`src/rtl/reindeer_mem_read_responder_pkg.sv`:
```
// reindeer_mem_read_responder_pkg: shared widths, FSM states and request types
// for the fetch/data SRAM responder.
package reindeer_mem_read_responder_pkg;
   localparam int XLEN          = 32;
   localparam int PC_BITWIDTH   = 32;
   localparam int MEM_ADDR_BITS = 12;
   localparam int MEM_LAT_MAX   = 4;
   localparam int LAT_W         = $clog2(MEM_LAT_MAX + 1);

   typedef enum logic [2:0] {
      S_IDLE       = 3'b001,
      S_BUSY_FETCH = 3'b010,
      S_BUSY_DATA  = 3'b100
   } state_t;

   typedef struct packed {
      logic                     write;
      logic [MEM_ADDR_BITS-1:0] addr;
      logic [XLEN-1:0]          wdata;
      logic [3:0]               be;
   } data_req_t;
endpackage

```
`src/rtl/reindeer_req_slot.sv`:
```
// reindeer_req_slot: one-entry request holder; a new push overwrites, pop or flush empties.
// The eff_* view presents the incoming request in the same cycle it arrives.
module reindeer_req_slot #(
   parameter int W = 8
) (
   input  logic         clk,
   input  logic         reset_n,
   input  logic         flush,
   input  logic         push,
   input  logic         pop,
   input  logic [W-1:0] push_data,
   output logic         eff_valid,
   output logic [W-1:0] eff_data
);
   logic         held;
   logic [W-1:0] held_data;

   always_ff @(posedge clk or negedge reset_n) begin
      if (!reset_n) begin
         held      <= 1'b0;
         held_data <= '0;
      end else if (flush || pop) begin
         held      <= 1'b0;
      end else if (push) begin
         held      <= 1'b1;
         held_data <= push_data;
      end
   end

   assign eff_valid = (push || held) && !flush;
   assign eff_data  = push ? push_data : held_data;
endmodule

```
`src/rtl/reindeer_mem_read_responder.sv`:
```
// reindeer_mem_read_responder: arbitrates instruction fetches and load/stores onto one
// single-port SRAM; data beats fetch, and an issued access always runs to completion.
module reindeer_mem_read_responder
   import reindeer_mem_read_responder_pkg::*;
#(
   parameter int READ_LATENCY = 1
) (
   input  logic                     clk,
   input  logic                     reset_n,
   input  logic                     sync_reset,
   input  logic                     read_mem_enable,
   input  logic [PC_BITWIDTH-1:0]   read_mem_addr,
   output logic                     mem_read_done,
   output logic [XLEN-1:0]          mem_data,
   output logic [MEM_ADDR_BITS-1:0] mem_addr_ack,
   output logic                     dram_rw_pending,
   input  logic                     data_rw_enable,
   input  logic                     data_write,
   input  logic [PC_BITWIDTH-1:0]   data_addr,
   input  logic [XLEN-1:0]          data_wdata,
   input  logic [3:0]               data_byte_en,
   output logic                     data_done,
   output logic [XLEN-1:0]          data_rdata,
   output logic                     sram_cs,
   output logic                     sram_we,
   output logic [MEM_ADDR_BITS-1:0] sram_addr,
   output logic [XLEN-1:0]          sram_wdata,
   output logic [3:0]               sram_be,
   input  logic [XLEN-1:0]          sram_rdata
);
   state_t                   state, state_n;
   logic [LAT_W-1:0]         lat_cnt, lat_n;
   logic                     idle, f_valid, d_valid, d_push, issue_f, issue_d, done_now;
   logic                     fin_f, fin_d;
   logic [MEM_ADDR_BITS-1:0] f_addr;
   data_req_t                d_in, d_req;
   logic                     addr_unused;

   assign addr_unused = ^{read_mem_addr, data_addr};
   assign d_push      = data_rw_enable && !dram_rw_pending;
   assign d_in        = '{write: data_write, addr: data_addr[MEM_ADDR_BITS+1:2],
                          wdata: data_wdata, be: data_byte_en};

   reindeer_req_slot #(.W(MEM_ADDR_BITS)) u_fetch_slot (
      .clk       (clk),
      .reset_n   (reset_n),
      .flush     (sync_reset),
      .push      (read_mem_enable),
      .pop       (issue_f),
      .push_data (read_mem_addr[MEM_ADDR_BITS+1:2]),
      .eff_valid (f_valid),
      .eff_data  (f_addr)
   );

   reindeer_req_slot #(.W($bits(data_req_t))) u_data_slot (
      .clk       (clk),
      .reset_n   (reset_n),
      .flush     (sync_reset),
      .push      (d_push),
      .pop       (issue_d),
      .push_data (d_in),
      .eff_valid (d_valid),
      .eff_data  (d_req)
   );

   always_ff @(posedge clk or negedge reset_n) begin
      if (!reset_n) begin
         state   <= S_IDLE;
         lat_cnt <= '0;
      end else begin
         state   <= state_n;
         lat_cnt <= lat_n;
      end
   end

   always_comb begin
      idle     = state == S_IDLE;
      issue_d  = idle && d_valid;
      issue_f  = idle && f_valid && !d_valid;
      done_now = !idle && lat_cnt == LAT_W'(READ_LATENCY);
      fin_f    = done_now && state == S_BUSY_FETCH && !sync_reset;
      fin_d    = done_now && state == S_BUSY_DATA && !sync_reset;
      lat_n    = idle ? '0 : lat_cnt + LAT_W'(1);
      state_n  = sync_reset ? S_IDLE :
                 issue_d    ? S_BUSY_DATA :
                 issue_f    ? S_BUSY_FETCH :
                 done_now   ? S_IDLE : state;
   end

   // SRAM-side registers hold their last access; sync_reset only stops new issue and done pulses
   always_ff @(posedge clk or negedge reset_n) begin
      if (!reset_n) begin
         sram_cs         <= 1'b0;
         sram_we         <= 1'b0;
         sram_addr       <= '0;
         sram_wdata      <= '0;
         sram_be         <= '0;
         mem_read_done   <= 1'b0;
         mem_data        <= '0;
         mem_addr_ack    <= '0;
         data_done       <= 1'b0;
         data_rdata      <= '0;
         dram_rw_pending <= 1'b0;
      end else begin
         sram_cs       <= issue_d || issue_f;
         mem_read_done <= fin_f;
         data_done     <= fin_d;
         if (issue_d) begin
            sram_we    <= d_req.write;
            sram_addr  <= d_req.addr;
            sram_wdata <= d_req.wdata;
            sram_be    <= d_req.be;
         end else if (issue_f) begin
            sram_we    <= 1'b0;
            sram_addr  <= f_addr;
            sram_be    <= 4'hF;
         end
         if (fin_f) begin
            mem_data     <= sram_rdata;
            mem_addr_ack <= sram_addr;
         end
         if (fin_d)
            data_rdata <= sram_rdata;
         dram_rw_pending <= sync_reset ? 1'b0 :
                            d_push     ? 1'b1 :
                            data_done  ? 1'b0 : dram_rw_pending;
      end
   end

   a_no_data_req_while_pending: assert property (@(posedge clk) disable iff (!reset_n)
      !(data_rw_enable && dram_rw_pending && !sync_reset));
endmodule

```
`config.mk`:
```
export PLATFORM = asap7
export DESIGN_NAME = reindeer_mem_read_responder
export DESIGN_NICKNAME = d
export VERILOG_FILES = /design/src/rtl/reindeer_mem_read_responder_pkg.sv /design/src/rtl/reindeer_req_slot.sv /design/src/rtl/reindeer_mem_read_responder.sv
export SDC_FILE = /design/constraint.sdc
export NUM_CORES = 1
export LEC_CHECK = 0
export BUFFER_PORTS_ARGS = -buffer_cell BUFx2_ASAP7_75t_R
export CORE_UTILIZATION = 61
export CORNER = BC
export CTS_BUF_LIST = BUFx8_ASAP7_75t_R
export DETAILED_ROUTE_END_ITERATION = 8
export GPL_ROUTABILITY_DRIVEN = 0
export PLACE_DENSITY_LB_ADDON = 0.05
export SYNTH_ARGS = -nofsm -noshare
export SYNTH_HDL_FRONTEND = slang
export SYNTH_HIERARCHICAL = 1
export SYNTH_MINIMUM_KEEP_SIZE = 0
export SYNTH_SLANG_ARGS = --single-unit
```
`constraint.sdc`:
```
# times in ps, capacitances in fF
create_clock -name clk -period 570 [get_ports clk]
set_clock_uncertainty 20 [all_clocks]
set_input_delay 0 -clock clk [delete_from_list [all_inputs] [get_ports clk]]
set_output_delay 0 -clock clk [all_outputs]
set_load 10 [all_outputs]
```
### Word-level counts from Yosys, hierarchy flattened

Cells that the tools add are included.
W data, S select, Z words.

| word-level totals | value |
|---|---|
| register bits after elaboration | 198 |
| latch bits | 0 |
| bits in writable memories | 0 |
| ROM bits | 0 |
| input bits | 138 |
| output and inout port bits | 129 |
| word-level logic and storage cells | 67 |
| memories kept | 0 |

| operators by class | value |
|---|---|
| $add $sub $neg | 1 |
| multipliers | 0 |
| divide/modulo/power cells | 0 |
| order comparisons | 0 |
| equality and inequality tests | 4 |
| shift-type cells | 0 |
| mux-type cells | 20 |
| bitwise logic cells | 0 |
| reduce and logical (&&, ||, !) cells | 25 |

Operators by type and width:

| cell | count |
|---|---|
| $mux W49 | 1 |
| $mux W12 | 3 |
| $mux W3 | 5 |
| $logic_and A1 B1 Y1 | 11 |
| $mux W1 | 9 |
| $mux W4 | 2 |
| $eq A3 B1 Y1 const B | 2 |
| $reduce_bool A2 Y1 | 3 |
| $logic_or A1 B1 Y1 | 5 |
| $logic_not A1 Y1 | 4 |
| $reduce_bool A4 Y1 | 1 |
| $add A3 B1 Y3 const B | 1 |
| $eq A3 B2 Y1 const B | 1 |
| $eq A3 B3 Y1 const B | 1 |
| $reduce_bool A3 Y1 | 1 |

### Depth between registers and ports, before layout

Gate-level depths: netlist of the first run.

| depth | value |
|---|---|
| depth after elaboration | 9 |
| mapped depth | 13 |

### Hierarchy

Netlist of the first run, hierarchy kept.

By module, submodules not included:

| module | instances | cells each | area each (µm²) | seq. area each (µm²) |
|---|---|---|---|---|
| reindeer_mem_read_responder | 1 | 596 | 87.932 | 51.176 |
| reindeer_req_slot at u_data_slot | 1 | 332 | 42.807 | 18.954 |
| reindeer_req_slot at u_fetch_slot | 1 | 86 | 11.241 | 4.928 |

### Worst setup path after synthesis of the first run

No wires, ideal clock.

| path | value |
|---|---|
| path kind | reg2reg |
| from | register dram_rw_pending |
| to | register u_data_slot.held_data[33] |
| library setup time | 14.6 ps |
| data arrival time | 261.4 ps |
| setup slack | 274.0 ps |
| cell stages (with the launch flop) | 13 |
| path buffers | 6 |
| clock period less this slack | 296.0 ps |
| cell sequence | DFFASRHQNx1 AND2x2 INVx3 BUFx3 AOI21x1 AND4x1 BUFx3 BUFx6f BUFx6f BUFx4f BUFx3 OR4x1 OA21x2 |

| on the way | value |
|---|---|
| word-level cells in the longest chain between the ends | 6 |
| elaborated cells between the ends (all ways) | 7 |

RTL lines:

| element | RTL line | RTL |
|---|---|---|
| start: declaration | reindeer_mem_read_responder.sv:16 | `output logic dram_rw_pending,` |
| start signal: assignment | reindeer_mem_read_responder.sv:124 | `dram_rw_pending <= sync_reset ? 1'b0 :` |
| $logic_not A1 Y1 | reindeer_mem_read_responder.sv:40 | `assign d_push = data_rw_enable && !dram_rw_pending;` |
| $logic_and A1 B1 Y1 | reindeer_mem_read_responder.sv:40 |  |
| named net d_push | reindeer_mem_read_responder.sv:33 | `logic idle, f_valid, d_valid, d_push, issue_f, issue_d, done_now;` |
| $logic_or A1 B1 Y1 | reindeer_req_slot.sv:30 | `assign eff_valid = (push \|\| held) && !flush;` |
| $logic_and A1 B1 Y1 | reindeer_req_slot.sv:30 |  |
| named net d_valid | reindeer_mem_read_responder.sv:33 |  |
| $logic_and A1 B1 Y1 | reindeer_mem_read_responder.sv:78 | `issue_d = idle && d_valid;` |
| named net issue_d | reindeer_mem_read_responder.sv:33 |  |
| $logic_or A1 B1 Y1 | reindeer_req_slot.sv:22 | `end else if (flush \|\| pop) begin` |
| end signal: assignment | reindeer_req_slot.sv:26 | `held_data <= push_data;` |
| end: declaration | reindeer_req_slot.sv:16 | `logic [W-1:0] held_data;` |

The timed path passes the listed nets, and every way through them passes these cells.
A chain may end at the register's enable or synchronous reset.

### Final worst setup path of the first run

| path | value |
|---|---|
| from | register dram_rw_pending |
| to | register u_data_slot.held_data[31] |

| on the way | value |
|---|---|
| word-level cells in the longest chain between the ends | 6 |
| elaborated cells between the ends (all ways) | 7 |

RTL lines:

| element | RTL line |
|---|---|
| $logic_not A1 Y1 | reindeer_mem_read_responder.sv:40 |
| $logic_and A1 B1 Y1 | reindeer_mem_read_responder.sv:40 |
| named net d_push | reindeer_mem_read_responder.sv:33 |
| $logic_or A1 B1 Y1 | reindeer_req_slot.sv:30 |
| $logic_and A1 B1 Y1 | reindeer_req_slot.sv:30 |
| named net d_valid | reindeer_mem_read_responder.sv:33 |
| $logic_and A1 B1 Y1 | reindeer_mem_read_responder.sv:78 |
| $logic_or A1 B1 Y1 | reindeer_req_slot.sv:22 |

The timed path passes the listed nets, and every way through them passes these cells.

==> flow_metrics.py, run 1 <==
metrics = {
    "global_route": {
        "grt_usage": 0.1533,
        "grt_max_degree": 99,
        "overflow": 0,
        "grt_pass1_vias": 11290,
        "grt_pass1_wl_um": 5933,
    },
    "routing": {
        "via_per_inst": 6.905,
        "drtIter0Drc": 484,
        "wirelength_um": 4480,
        "wire_per_inst_um": 2.233,
        "firstDrtPassIters": 4,
        "ant_nets": 0,
        "via_count": 13850,
        "remaining_drc_errors": 0,
    },
    "logic_synthesis": {
        "ys_seq_area_frac": 0.5287,
        "synth_flop_cell": "DFFASRHQNx1",
        "synth-simple-area-share": 0.1657,
        "synth_area_leaders": "DFFASRHQNx1 (53%), AO21x1 (9.6%), INVx1 (6.2%)",
        "ys_ff_latch": 198,
        "yosysMostFrequentCell": "INVx1",
        "synth_top_area_frac": 0.5287,
        "synth_compound_area_frac": 0.1896,
        "synth_comb_area_leader": "compound AO/OA/AOI/OAI gates",
        "yosys.area.top_type": "DFFASRHQNx1",
        "synth.distinct_cells": 34,
        "synthTopCellsByCount": "INVx1 (202), DFFASRHQNx1 (198), AO21x1 (155)",
        "yosys_warnings": 34,
        "avgSynthCellArea_um2": 0.1400,
        "synth_xor_area_frac": 0.001130,
        "synthAdderAreaFrac": 0,
        "syn_inst": 1014,
        "synth_async_sr_flop_share": 1.000,
        "syn-cell-area_um2": 142.0,
    },
    "clock_network": {
        "cts_root_buf": "BUFx8",
        "worstSkewPairLatency_ps": 54,
        "cts_inserted_buffers": 17,
        "htreeDepth": 4,
        "cts.sinks": 198,
        "path_clk_slew_ps": 18,
        "cts_buffer_depth": 2,
        "tritoncts": "built",
    },
    "floorplanning": {
        "die_h_um": 17.26,
        "start_util": 0.6166,
        "core_area_um2": 230.2,
        "die-area_um2": 297.8,
        "rows": 56,
        "io_pins": 267,
        "die_w_um": 17.26,
    },
    "setup_path": {
        "reg2reg_depth": 9,
        "crit_path_max_incr_delay_ps": 85,
        "worst_path_most_repeated_cell": "BUFx2",
        "path_buf_inv": 4,
        "arrival_ps": 447,
        "crit_fanout": 52,
        "cp_num_cells": 9,
        "path_class": "reg -> reg",
        "r2r_slack_ps": 142,
        "crit_path_end_kind": "flip-flop",
        "cp_slowest_cell": "AND4x2",
        "critical-path-top-delay-family": "simple AND/OR/NAND/NOR gates",
        "critPathRequiredTime_ps": 589,
        "cp-start-kind": "flip-flop",
        "worstPathCellList": "AND2x2 -> INVx3 -> AOI21x1 -> AND4x2 -> BUFx6f -> OR4x1 -> BUFx2 -> OA21x2 -> BUFx2",
    },
    "sta": {
        "drv_slew": 0,
        "rsz0062_at_grt": "no",
        "slew-limit-headroom": 0.3575,
        "finalSetupViolations": 0,
        "tightest_slew_ps": 205.6,
        "finalCriticalPeriod_ps": 428.3,
        "hold_viol": 2,
        "clock.fmax_ghz": 2.335,
        "period_share": 0.7513,
        "fin_tns_setup_ps": 0,
        "hold-worst-slack_ps": -1.550,
    },
    "power_and_ir_drop": {
        "p_per_area_nw_per_um2": 12150,
        "power.leakage_nw": 105.8,
        "total_power_w": 0.002493,
        "vdd_drop_max_mv": 5.040,
    },
    "final_layout": {
        "final_cell_area_um2": 205.3,
        "area_growth_pct": 44.59,
        "final_nets": 2019,
        "antenna_cells": 0,
        "drive_gt1_frac": 0.4979,
    },
    "run_status": {
        "status": "complete, but fails checks",
        "violations": "hold timing",
    },
    "place": {
        "place_hpwl_um": 1974,
        "io_buffers": 226,
        "place_area_um2": 164.1,
    },
    "min_path": {
        "holdPathStages": 5,
        "min-delay-path-class": "in -> reg",
    },
    "job": {
        "drv_cap": 0,
    },
}
## metrics by stage
step,instances,util,hold slack (ps),setup WS (ps)
6_report,2006,0.8916,-1.550,141.7
2_1_floorplan,1209,-,-45.79,274.0
3_5_place_dp,1483,0.7129,-2.321,176.8
3_3_place_gp,1483,0.7129,-2.147,174.5
4_1_cts,1819,0.8324,-37.21,164.1
5_1_grt,2006,0.8916,0.7176,136.5
## cell families after synthesis
group           count (synthesis)
compound gates                280
buf+inv                       279
simple gates                  253
flops                         198
other cells                     3
xor+xnor                        1
## repair_timing
action                    in CTS  in global routing
hold buffers                 304                187
hold endpoints to repair     267                 91
setup buffers                  0                  0
## layer usage
layer,track usage,share of wire,up-vias,wire (µm)
M1,-,-,4818,-
M2,0.3362,0.26,7126,1168
M3,0.3237,0.54,1655,2399
M4,0.04232,0.15,248,679
M5,0.05067,0.051,2,228
M6,0,0,2,0
M7,0.001516,0.0011,-,5
## power breakdown
part / internal [W] / switching, W
sequential: 0.000707 / 0.0000898
clock: 0.000173 / 0.000205
combinational: 0.000467 / 0.000852
## final timing paths
kind,start,end
max,dram_rw_pending,u_data_slot/held_data[31]
min in group asynchronous,reset_n,data_rdata[9]
min reg2reg,sram_be[3],sram_be[3]
min,sync_reset,u_data_slot/held
max in group asynchronous,reset_n,state[0]
max reg2reg,dram_rw_pending,u_data_slot/held_data[31]
## cell type report
| class | instances | area [µm²] |
|---|---|---|
| Fill cell | 791 | 24.96 |
| Inverter | 208 | 9.244 |
| Tie cell | 198 | 8.661 |
| Timing Repair Buffer | 724 | 53.19 |
| Clock inverter | 12 | 1.750 |
| Multi-Input combinational cell | 534 | 50.62 |
| Clock buffer | 20 | 3.499 |
| Sequential cell | 198 | 75.06 |
| Tap cell | 112 | 3.266 |
## tightest hold or removal path: stages
cell and delay [ps]:
BUFx2 10, BUFx2 13, BUFx2 13, AOI21x1 23, AND2x2 23
## flip-flops by register name (all words and copies together) (netlist names)
name and count:
sram_we 1, dram_rw_pending 1, u_data_slot/held 1, u_fetch_slot/held 1, data_done 1, mem_read_done 1, sram_be 4, sram_cs 1
mem_data 32, state 3, u_data_slot/held_data 49, mem_addr_ack 12, data_rdata 32, sram_addr 12, sram_wdata 32, lat_cnt 3
u_fetch_slot/held_data 12
## layout by cell type (no fill, tap or decap), drive strengths merged
cell type / netlist / layout
AOI21: 2 / 2
AOI22: 4 / 4
OAI21: 2 / 2
CKINVDC: 0 / 3
NAND2: 2 / 2
AND5: 1 / 1
BUF: 71 / 744
OR2: 1 / 1
INV: 208 / 217
AO22: 12 / 12
XOR2: 1 / 1
TIEHI: 3 / 198
OA21: 77 / 77
AO21: 182 / 182
NOR2: 33 / 33
AND2: 69 / 69
AND4: 2 / 2
OR3: 3 / 3
AO32: 1 / 1
OR4: 61 / 61
DFFASRHQN: 198 / 198
AND3: 81 / 81
(Power assumes the default switching activity.)
==> inputs of run 2 (changes only) <==
--- a/config.mk
+++ b/config.mk
@@ -6,7 +6,7 @@
 export NUM_CORES = 1
 export LEC_CHECK = 0
 export BUFFER_PORTS_ARGS = -buffer_cell BUFx2_ASAP7_75t_R
-export CORE_UTILIZATION = 61
+export CORE_UTILIZATION = 51
 export CORNER = BC
 export CTS_BUF_LIST = BUFx8_ASAP7_75t_R
 export DETAILED_ROUTE_END_ITERATION = 8
==> constraint.sdc (replaced) <==
# times in ps, capacitances in fF
create_clock -name clk -period 374 [get_ports clk]
set_clock_uncertainty 20 [all_clocks]
set_input_delay 0 -clock clk [delete_from_list [all_inputs] [get_ports clk]]
set_output_delay 0 -clock clk [all_outputs]
set_load 10 [all_outputs]
==> flow_metrics.py, run 2 (synthesis results as in run 1) <==
metrics = {
    "run_status": {
        "status": "complete, no violations",
    },
    "setup_path": {
        "arrival_ps": 358,
        "path_class": "reg -> reg",
        "cp-startpoint": "dram_rw_pending",
        "cp-start-kind": "flip-flop",
        "critPathRequiredTime_ps": 391,
        "rr_startpoint": "dram_rw_pending",
        "crit_fanout": 17,
        "crit_path_end_kind": "flip-flop",
    },
    "routing": {
        "via_per_inst": 6.284,
        "wirelength_um": 3694,
        "firstDrtPassIters": 4,
        "remaining_drc_errors": 0,
        "via_count": 12810,
        "drtIter0Drc": 366,
        "ant_nets": 0,
        "wire_per_inst_um": 1.813,
    },
    "global_route": {
        "grt_pass1_wl_um": 5487,
        "overflow": 0,
        "global_route.usage.m2": 0.2796,
        "grt_usage": 0.1219,
        "grt_most_used_layer": "M2",
        "grt_max_degree": 99,
        "grt_pass1_vias": 11140,
        "grtUsagem4": 0.03160,
        "use_m3": 0.2583,
    },
    "sta": {
        "tightest_slew_ps": 154.6,
        "rsz0062_at_grt": "no",
        "finalSetupViolations": 0,
        "hold_viol": 0,
        "drv_slew": 0,
        "slew-limit-headroom": 0.5169,
        "finalCriticalPeriod_ps": 340.9,
        "period_share": 0.9114,
        "fin_tns_setup_ps": 0,
        "clock.fmax_ghz": 2.934,
    },
    "power_and_ir_drop": {
        "total_power_w": 0.003741,
        "vdd_drop_max_mv": 13.42,
        "power.leakage_nw": 107.2,
        "p_per_area_nw_per_um2": 18030,
    },
    "floorplanning": {
        "io_pins": 267,
        "rows": 61,
        "die-area_um2": 349.1,
        "core_area_um2": 273.9,
        "start_util": 0.5183,
        "die_w_um": 18.69,
        "die_h_um": 18.69,
    },
    "final_layout": {
        "drive_gt1_frac": 0.5042,
        "layout_common_cells": "BUFx2 (731), INVx1 (202), DFFASRHQNx1 (198), TIEHIx1 (198), AO21x1 (155)",
        "fill_cells": 1373,
        "layout.cells.most_common": "BUFx2",
        "largest_reg_flops": 49,
        "final_nets": 2041,
        "area_growth_pct": 46.18,
        "top_register": "u_data_slot/held_data",
        "antenna_cells": 0,
    },
    "clock_network": {
        "cts_buffer_depth": 2,
        "cts.sinks": 198,
        "path_clk_slew_ps": 18,
        "cts_inserted_buffers": 17,
        "htreeDepth": 4,
        "cts_root_buf": "BUFx8",
        "worstSkewPairLatency_ps": 51,
        "tritoncts": "built",
    },
    "min_path": {
        "min_from": "data_wdata[10]",
        "min-delay-path-class": "in -> reg",
    },
    "job": {
        "drv_cap": 0,
    },
    "place": {
        "io_buffers": 226,
        "place_hpwl_um": 2045,
    },
}
[run 2: cell types whose count changed in the layout (fill, tap and decap cells not counted)]
cell,change
BUFx2,+16
INVx4,-4
INVx5,+4
BUFx3,+3
BUFx6f,+3
BUFx8,-2
INVx2,+2
CKINVDCx5p33,+1
INVx1,-1
[run 2: power by group]
group | switching, W | internal [W] | total, W | leakage (nW)
logic | 0.00126 | 0.000721 | 0.00198 | 81.2
clock network | 0.000317 | 0.000245 | 0.000562 | 3.80
registers | 0.000124 | 0.00108 | 0.00120 | 22.2
total | 0.00170 | 0.00204 | 0.00374 | 107
[run 2: what timing repair did]
action | 4_1_cts | 5_1_grt
setup buffers | 0 | 0
endpoints found under the hold margin | 256 | 89
hold buffers | 307 | 200
[run 2: cell type report]
class	count	area, µm²	share of cell area
clock buffers	18	3.149	0.01517
multi-input cells	534	50.62	0.2439
repair buffers	746	55.05	0.2653
flip-flops and latches	198	75.06	0.3616
clock inverters	14	2.202	0.01061
tie cells	198	8.661	0.04173
inverters	208	9.244	0.04454
well taps	122	3.558	0.01714
[run 2: metrics by stage]
stage | std cells | worst slack [ps] | cell area (µm²) | utilization | hold slack, ps
4_1_cts | 1838 | 46.98 | 193.0 | 0.7044 | -38.76
3_3_place_gp | 1499 | 67.90 | 165.1 | 0.6028 | -2.107
6_report | 2038 | 33.13 | 207.5 | 0.7577 | 0.6892
5_1_grt | 2038 | 18.24 | 207.5 | 0.7577 | -0.1417
3_5_place_dp | 1499 | 62.23 | 165.1 | 0.6028 | -2.279
2_1_floorplan | 1209 | 77.98 | 150.5 | - | -45.79
[run 2: per-layer routing]
layer  part of all wire  wire length [µm]
M5                0.029               108
M3                 0.53              1940
M7                    0                 0
M6                    0                 0
M4                 0.11               405
M2                 0.34              1240
[run 2: critical path, stage by stage (launching register included)]
cell	delay (ps)
DFFASRHQNx1	43
AND2x2	19
INVx3	7
AOI21x1	8
BUFx2	15
BUFx3	22
INVx1	38
AND3x1	47
INVx2	15
AND3x1	46
OA21x2	25
BUFx2	13
[run 2: worst paths after layout]
check | endpoint | slack, ps | cells after the start
worst max-delay path | u_fetch_slot/held_data[2] | 33 | 11
worst min-delay path | sram_wdata[10] | 0.7 | 7
worst max register to register | u_fetch_slot/held_data[2] | 33 | 11
worst min register to register | sram_be[2] | 21 | 1
max in group asynchronous | data_rdata[6] | 277 | 6
min in group asynchronous | u_data_slot/held_data[35] | 7 | 6
==> inputs of run 3 (changes only) <==
--- a/config.mk
+++ b/config.mk
@@ -6,7 +6,7 @@
 export NUM_CORES = 1
 export LEC_CHECK = 0
 export BUFFER_PORTS_ARGS = -buffer_cell BUFx2_ASAP7_75t_R
-export CORE_UTILIZATION = 51
+export CORE_UTILIZATION = 50
 export CORNER = BC
 export CTS_BUF_LIST = BUFx8_ASAP7_75t_R
 export DETAILED_ROUTE_END_ITERATION = 8
@@ -14,6 +14,4 @@
 export PLACE_DENSITY_LB_ADDON = 0.05
 export SYNTH_ARGS = -nofsm -noshare
 export SYNTH_HDL_FRONTEND = slang
-export SYNTH_HIERARCHICAL = 1
-export SYNTH_MINIMUM_KEEP_SIZE = 0
 export SYNTH_SLANG_ARGS = --single-unit
==> flow_metrics.py, run 3 <==
metrics = {
    "logic_synthesis": {
        "synth_top_area_frac": 0.5580,
        "yosys.area.top_type": "DFFASRHQNx1",
        "ys_ff_latch": 198,
        "synthTopCellsByCount": "DFFASRHQNx1 (198), INVx1 (139), AO21x1 (129)",
        "synth_flop_cell": "DFFASRHQNx1",
        "syn_inst": 892,
        "synth_async_sr_flop_share": 1.000,
        "synth.distinct_cells": 26,
        "synth_area_leaders": "DFFASRHQNx1 (56%), AO21x1 (8.4%), INVx1 (4.5%)",
        "ys_seq_area_frac": 0.5580,
        "avgSynthCellArea_um2": 0.1508,
        "yosys_warnings": 1,
        "yosysMostFrequentCell": "DFFASRHQNx1",
        "syn-cell-area_um2": 134.5,
    },
    "routing": {
        "via_per_inst": 6.254,
        "remaining_drc_errors": 0,
        "via_count": 12160,
        "wl_m2_um": 1175,
        "m4_length_um": 420,
        "ant_nets": 0,
        "wire_per_inst_um": 1.806,
        "wirelength_um": 3511,
        "drtIter0Drc": 304,
        "dr_wl_m3_um": 1774,
        "firstDrtPassIters": 4,
    },
    "setup_path": {
        "arrival_ps": 296,
        "critPathRequiredTime_ps": 389,
        "cp-start-kind": "flip-flop",
        "rr_endpoint": "mem_data[24]",
        "reg2reg_depth": 7,
        "r2r_slack_ps": 93,
        "rr_startpoint": "lat_cnt[0]",
        "crit_fanout": 50,
        "crit_path_end_kind": "flip-flop",
        "path_class": "reg -> reg",
    },
    "clock_network": {
        "tritoncts": "built",
        "cts_inserted_buffers": 17,
        "cts_buffer_depth": 2,
        "htreeDepth": 4,
        "cts.sinks": 198,
        "worstSkewPairLatency_ps": 50,
        "cts_root_buf": "BUFx8",
        "path_clk_slew_ps": 15,
        "cts_resized": 0,
    },
    "global_route": {
        "overflow": 0,
        "grt_usage": 0.1105,
        "grt_pass1_wl_um": 4973,
        "grt_max_degree": 76,
        "grt_pass1_vias": 10050,
    },
    "sta": {
        "period_share": 0.7504,
        "drv_slew": 0,
        "tightest_slew_ps": 211.6,
        "slew-limit-headroom": 0.3387,
        "finalSetupViolations": 0,
        "clock.fmax_ghz": 3.563,
        "finalCriticalPeriod_ps": 280.6,
        "rsz0062_at_grt": "no",
        "hold-worst-slack_ps": -0.3597,
        "hold_viol": 1,
        "fin_tns_setup_ps": 0,
        "layout_setup_ws_ps": 93.35,
    },
    "power_and_ir_drop": {
        "power.leakage_nw": 99.98,
        "total_power_w": 0.004168,
        "p_per_area_nw_per_um2": 20500,
        "vdd_drop_max_mv": 10.37,
    },
    "final_layout": {
        "area_growth_pct": 51.14,
        "fill_cells": 1278,
        "largest_reg_flops": 49,
        "layout_common_cells": "BUFx2 (750), DFFASRHQNx1 (198), TIEHIx1 (198)",
        "antenna_cells": 0,
        "utilization": 0.7670,
        "layout.cells.most_common": "BUFx2",
        "top_register": "u_data_slot.held_data",
        "drive_gt1_frac": 0.4907,
        "final_nets": 1949,
    },
    "run_status": {
        "status": "complete, but fails checks",
        "violations": "hold timing",
    },
    "floorplanning": {
        "die_w_um": 18.40,
        "rows": 60,
        "io_pins": 267,
        "start_util": 0.5075,
        "die-area_um2": 338.6,
        "core_area_um2": 265.1,
        "die_h_um": 18.40,
    },
    "place": {
        "io_buffers": 226,
        "place_hpwl_um": 1928,
        "dp_slack_ps": 116.2,
    },
    "min_path": {
        "min_to": "u_data_slot.held",
        "min_from": "data_rw_enable",
        "holdPathStages": 4,
        "min-delay-path-class": "in -> reg",
    },
    "job": {
        "drv_cap": 0,
    },
}
[run 3: cell count changes in the layout (fill, tap and decap cells not counted), moves of 13 or more]
cell	change
INVx1	-61
OA211x2	+51
NOR2x1	+31
OA21x2	-51
OR4x1	-59
AO21x2	-27
NAND2x1	+65
AND2x2	-54
AOI21x1	+35
AO21x1	-26
AND3x1	-13
BUFx2	+19
[run 3: how the worst max path moves through the flow]
stage,start,to,slack [ps],depth (start not counted)
2_1_floorplan,state[2],sram_wdata[12],168,6
3_3_place_gp,sync_reset,mem_addr_ack[7],115,6
3_5_place_dp,sync_reset,mem_addr_ack[7],116,6
4_1_cts,lat_cnt[0],mem_data[27],106,7
5_1_grt,dram_rw_pending,u_fetch_slot.held_data[4],91,5
6_report,lat_cnt[0],mem_data[24],93,7
[run 3: cell families (layout without fill, tap and decap cells)]
kind of cell,count (synthesis),count (layout),share of synthesized area
flops,198,198,0.5580
compound gates,272,272,0.2124
simple gates,221,221,0.1465
other cells,1,198,0.0003252
xor+xnor,1,1,0.001192
buf+inv,199,934,0.08151
[run 3: cell type report]
| class | instances | area [µm²] | share of cell area |
|---|---|---|---|
| Inverter | 139 | 6.080 | 0.02991 |
| Clock buffer | 18 | 3.149 | 0.01549 |
| Tie cell | 198 | 8.661 | 0.04260 |
| Sequential cell | 198 | 75.06 | 0.3692 |
| Tap cell | 120 | 3.499 | 0.01721 |
| Multi-Input combinational cell | 494 | 48.45 | 0.2383 |
| Timing Repair Buffer | 763 | 56.00 | 0.2755 |
| Clock inverter | 14 | 2.406 | 0.01183 |
[run 3: metal layers]
layer | vias to the layer above | part of all wire | global-route usage
M1 | 4564 | - | -
M2 | 6485 | 0.33 | 0.2691
M3 | 957 | 0.51 | 0.2175
M4 | 148 | 0.12 | 0.02862
M5 | 2 | 0.039 | 0.03109
M6 | 2 | 0 | 0
M7 | - | 0.00085 | 0
[run 3: per-stage QoR]
stage / area (µm²) / hold slack [ps] / instances
floorplan: 143.1 / -45.79 / 1089
global placement: 159.5 / -3.855 / 1387
detailed placement: 159.5 / -3.527 / 1387
CTS: 185.9 / -49.23 / 1705
global route: 203.3 / 0.3911 / 1944
finish: 203.3 / -0.3597 / 1944
[run 3: where the power goes]
group / switching, W / internal (W)
logic: 0.00135 / 0.000858
clock network: 0.000318 / 0.000246
registers: 0.000203 / 0.00120
total: 0.00187 / 0.00230
[run 3: timing repair]
action	CTS	global route
endpoints found under the setup margin	0	0
hold buffers	286	239
setup buffers	0	0
endpoints found under the hold margin	233	147
[run 3: critical path, stage by stage (launching register included)]
cell         delay, ps
DFFASRHQNx1         54
INVx1               16
AND5x2              61
BUFx6f              32
AND3x1              26
BUFx2               14
AO21x1              11
BUFx2               13
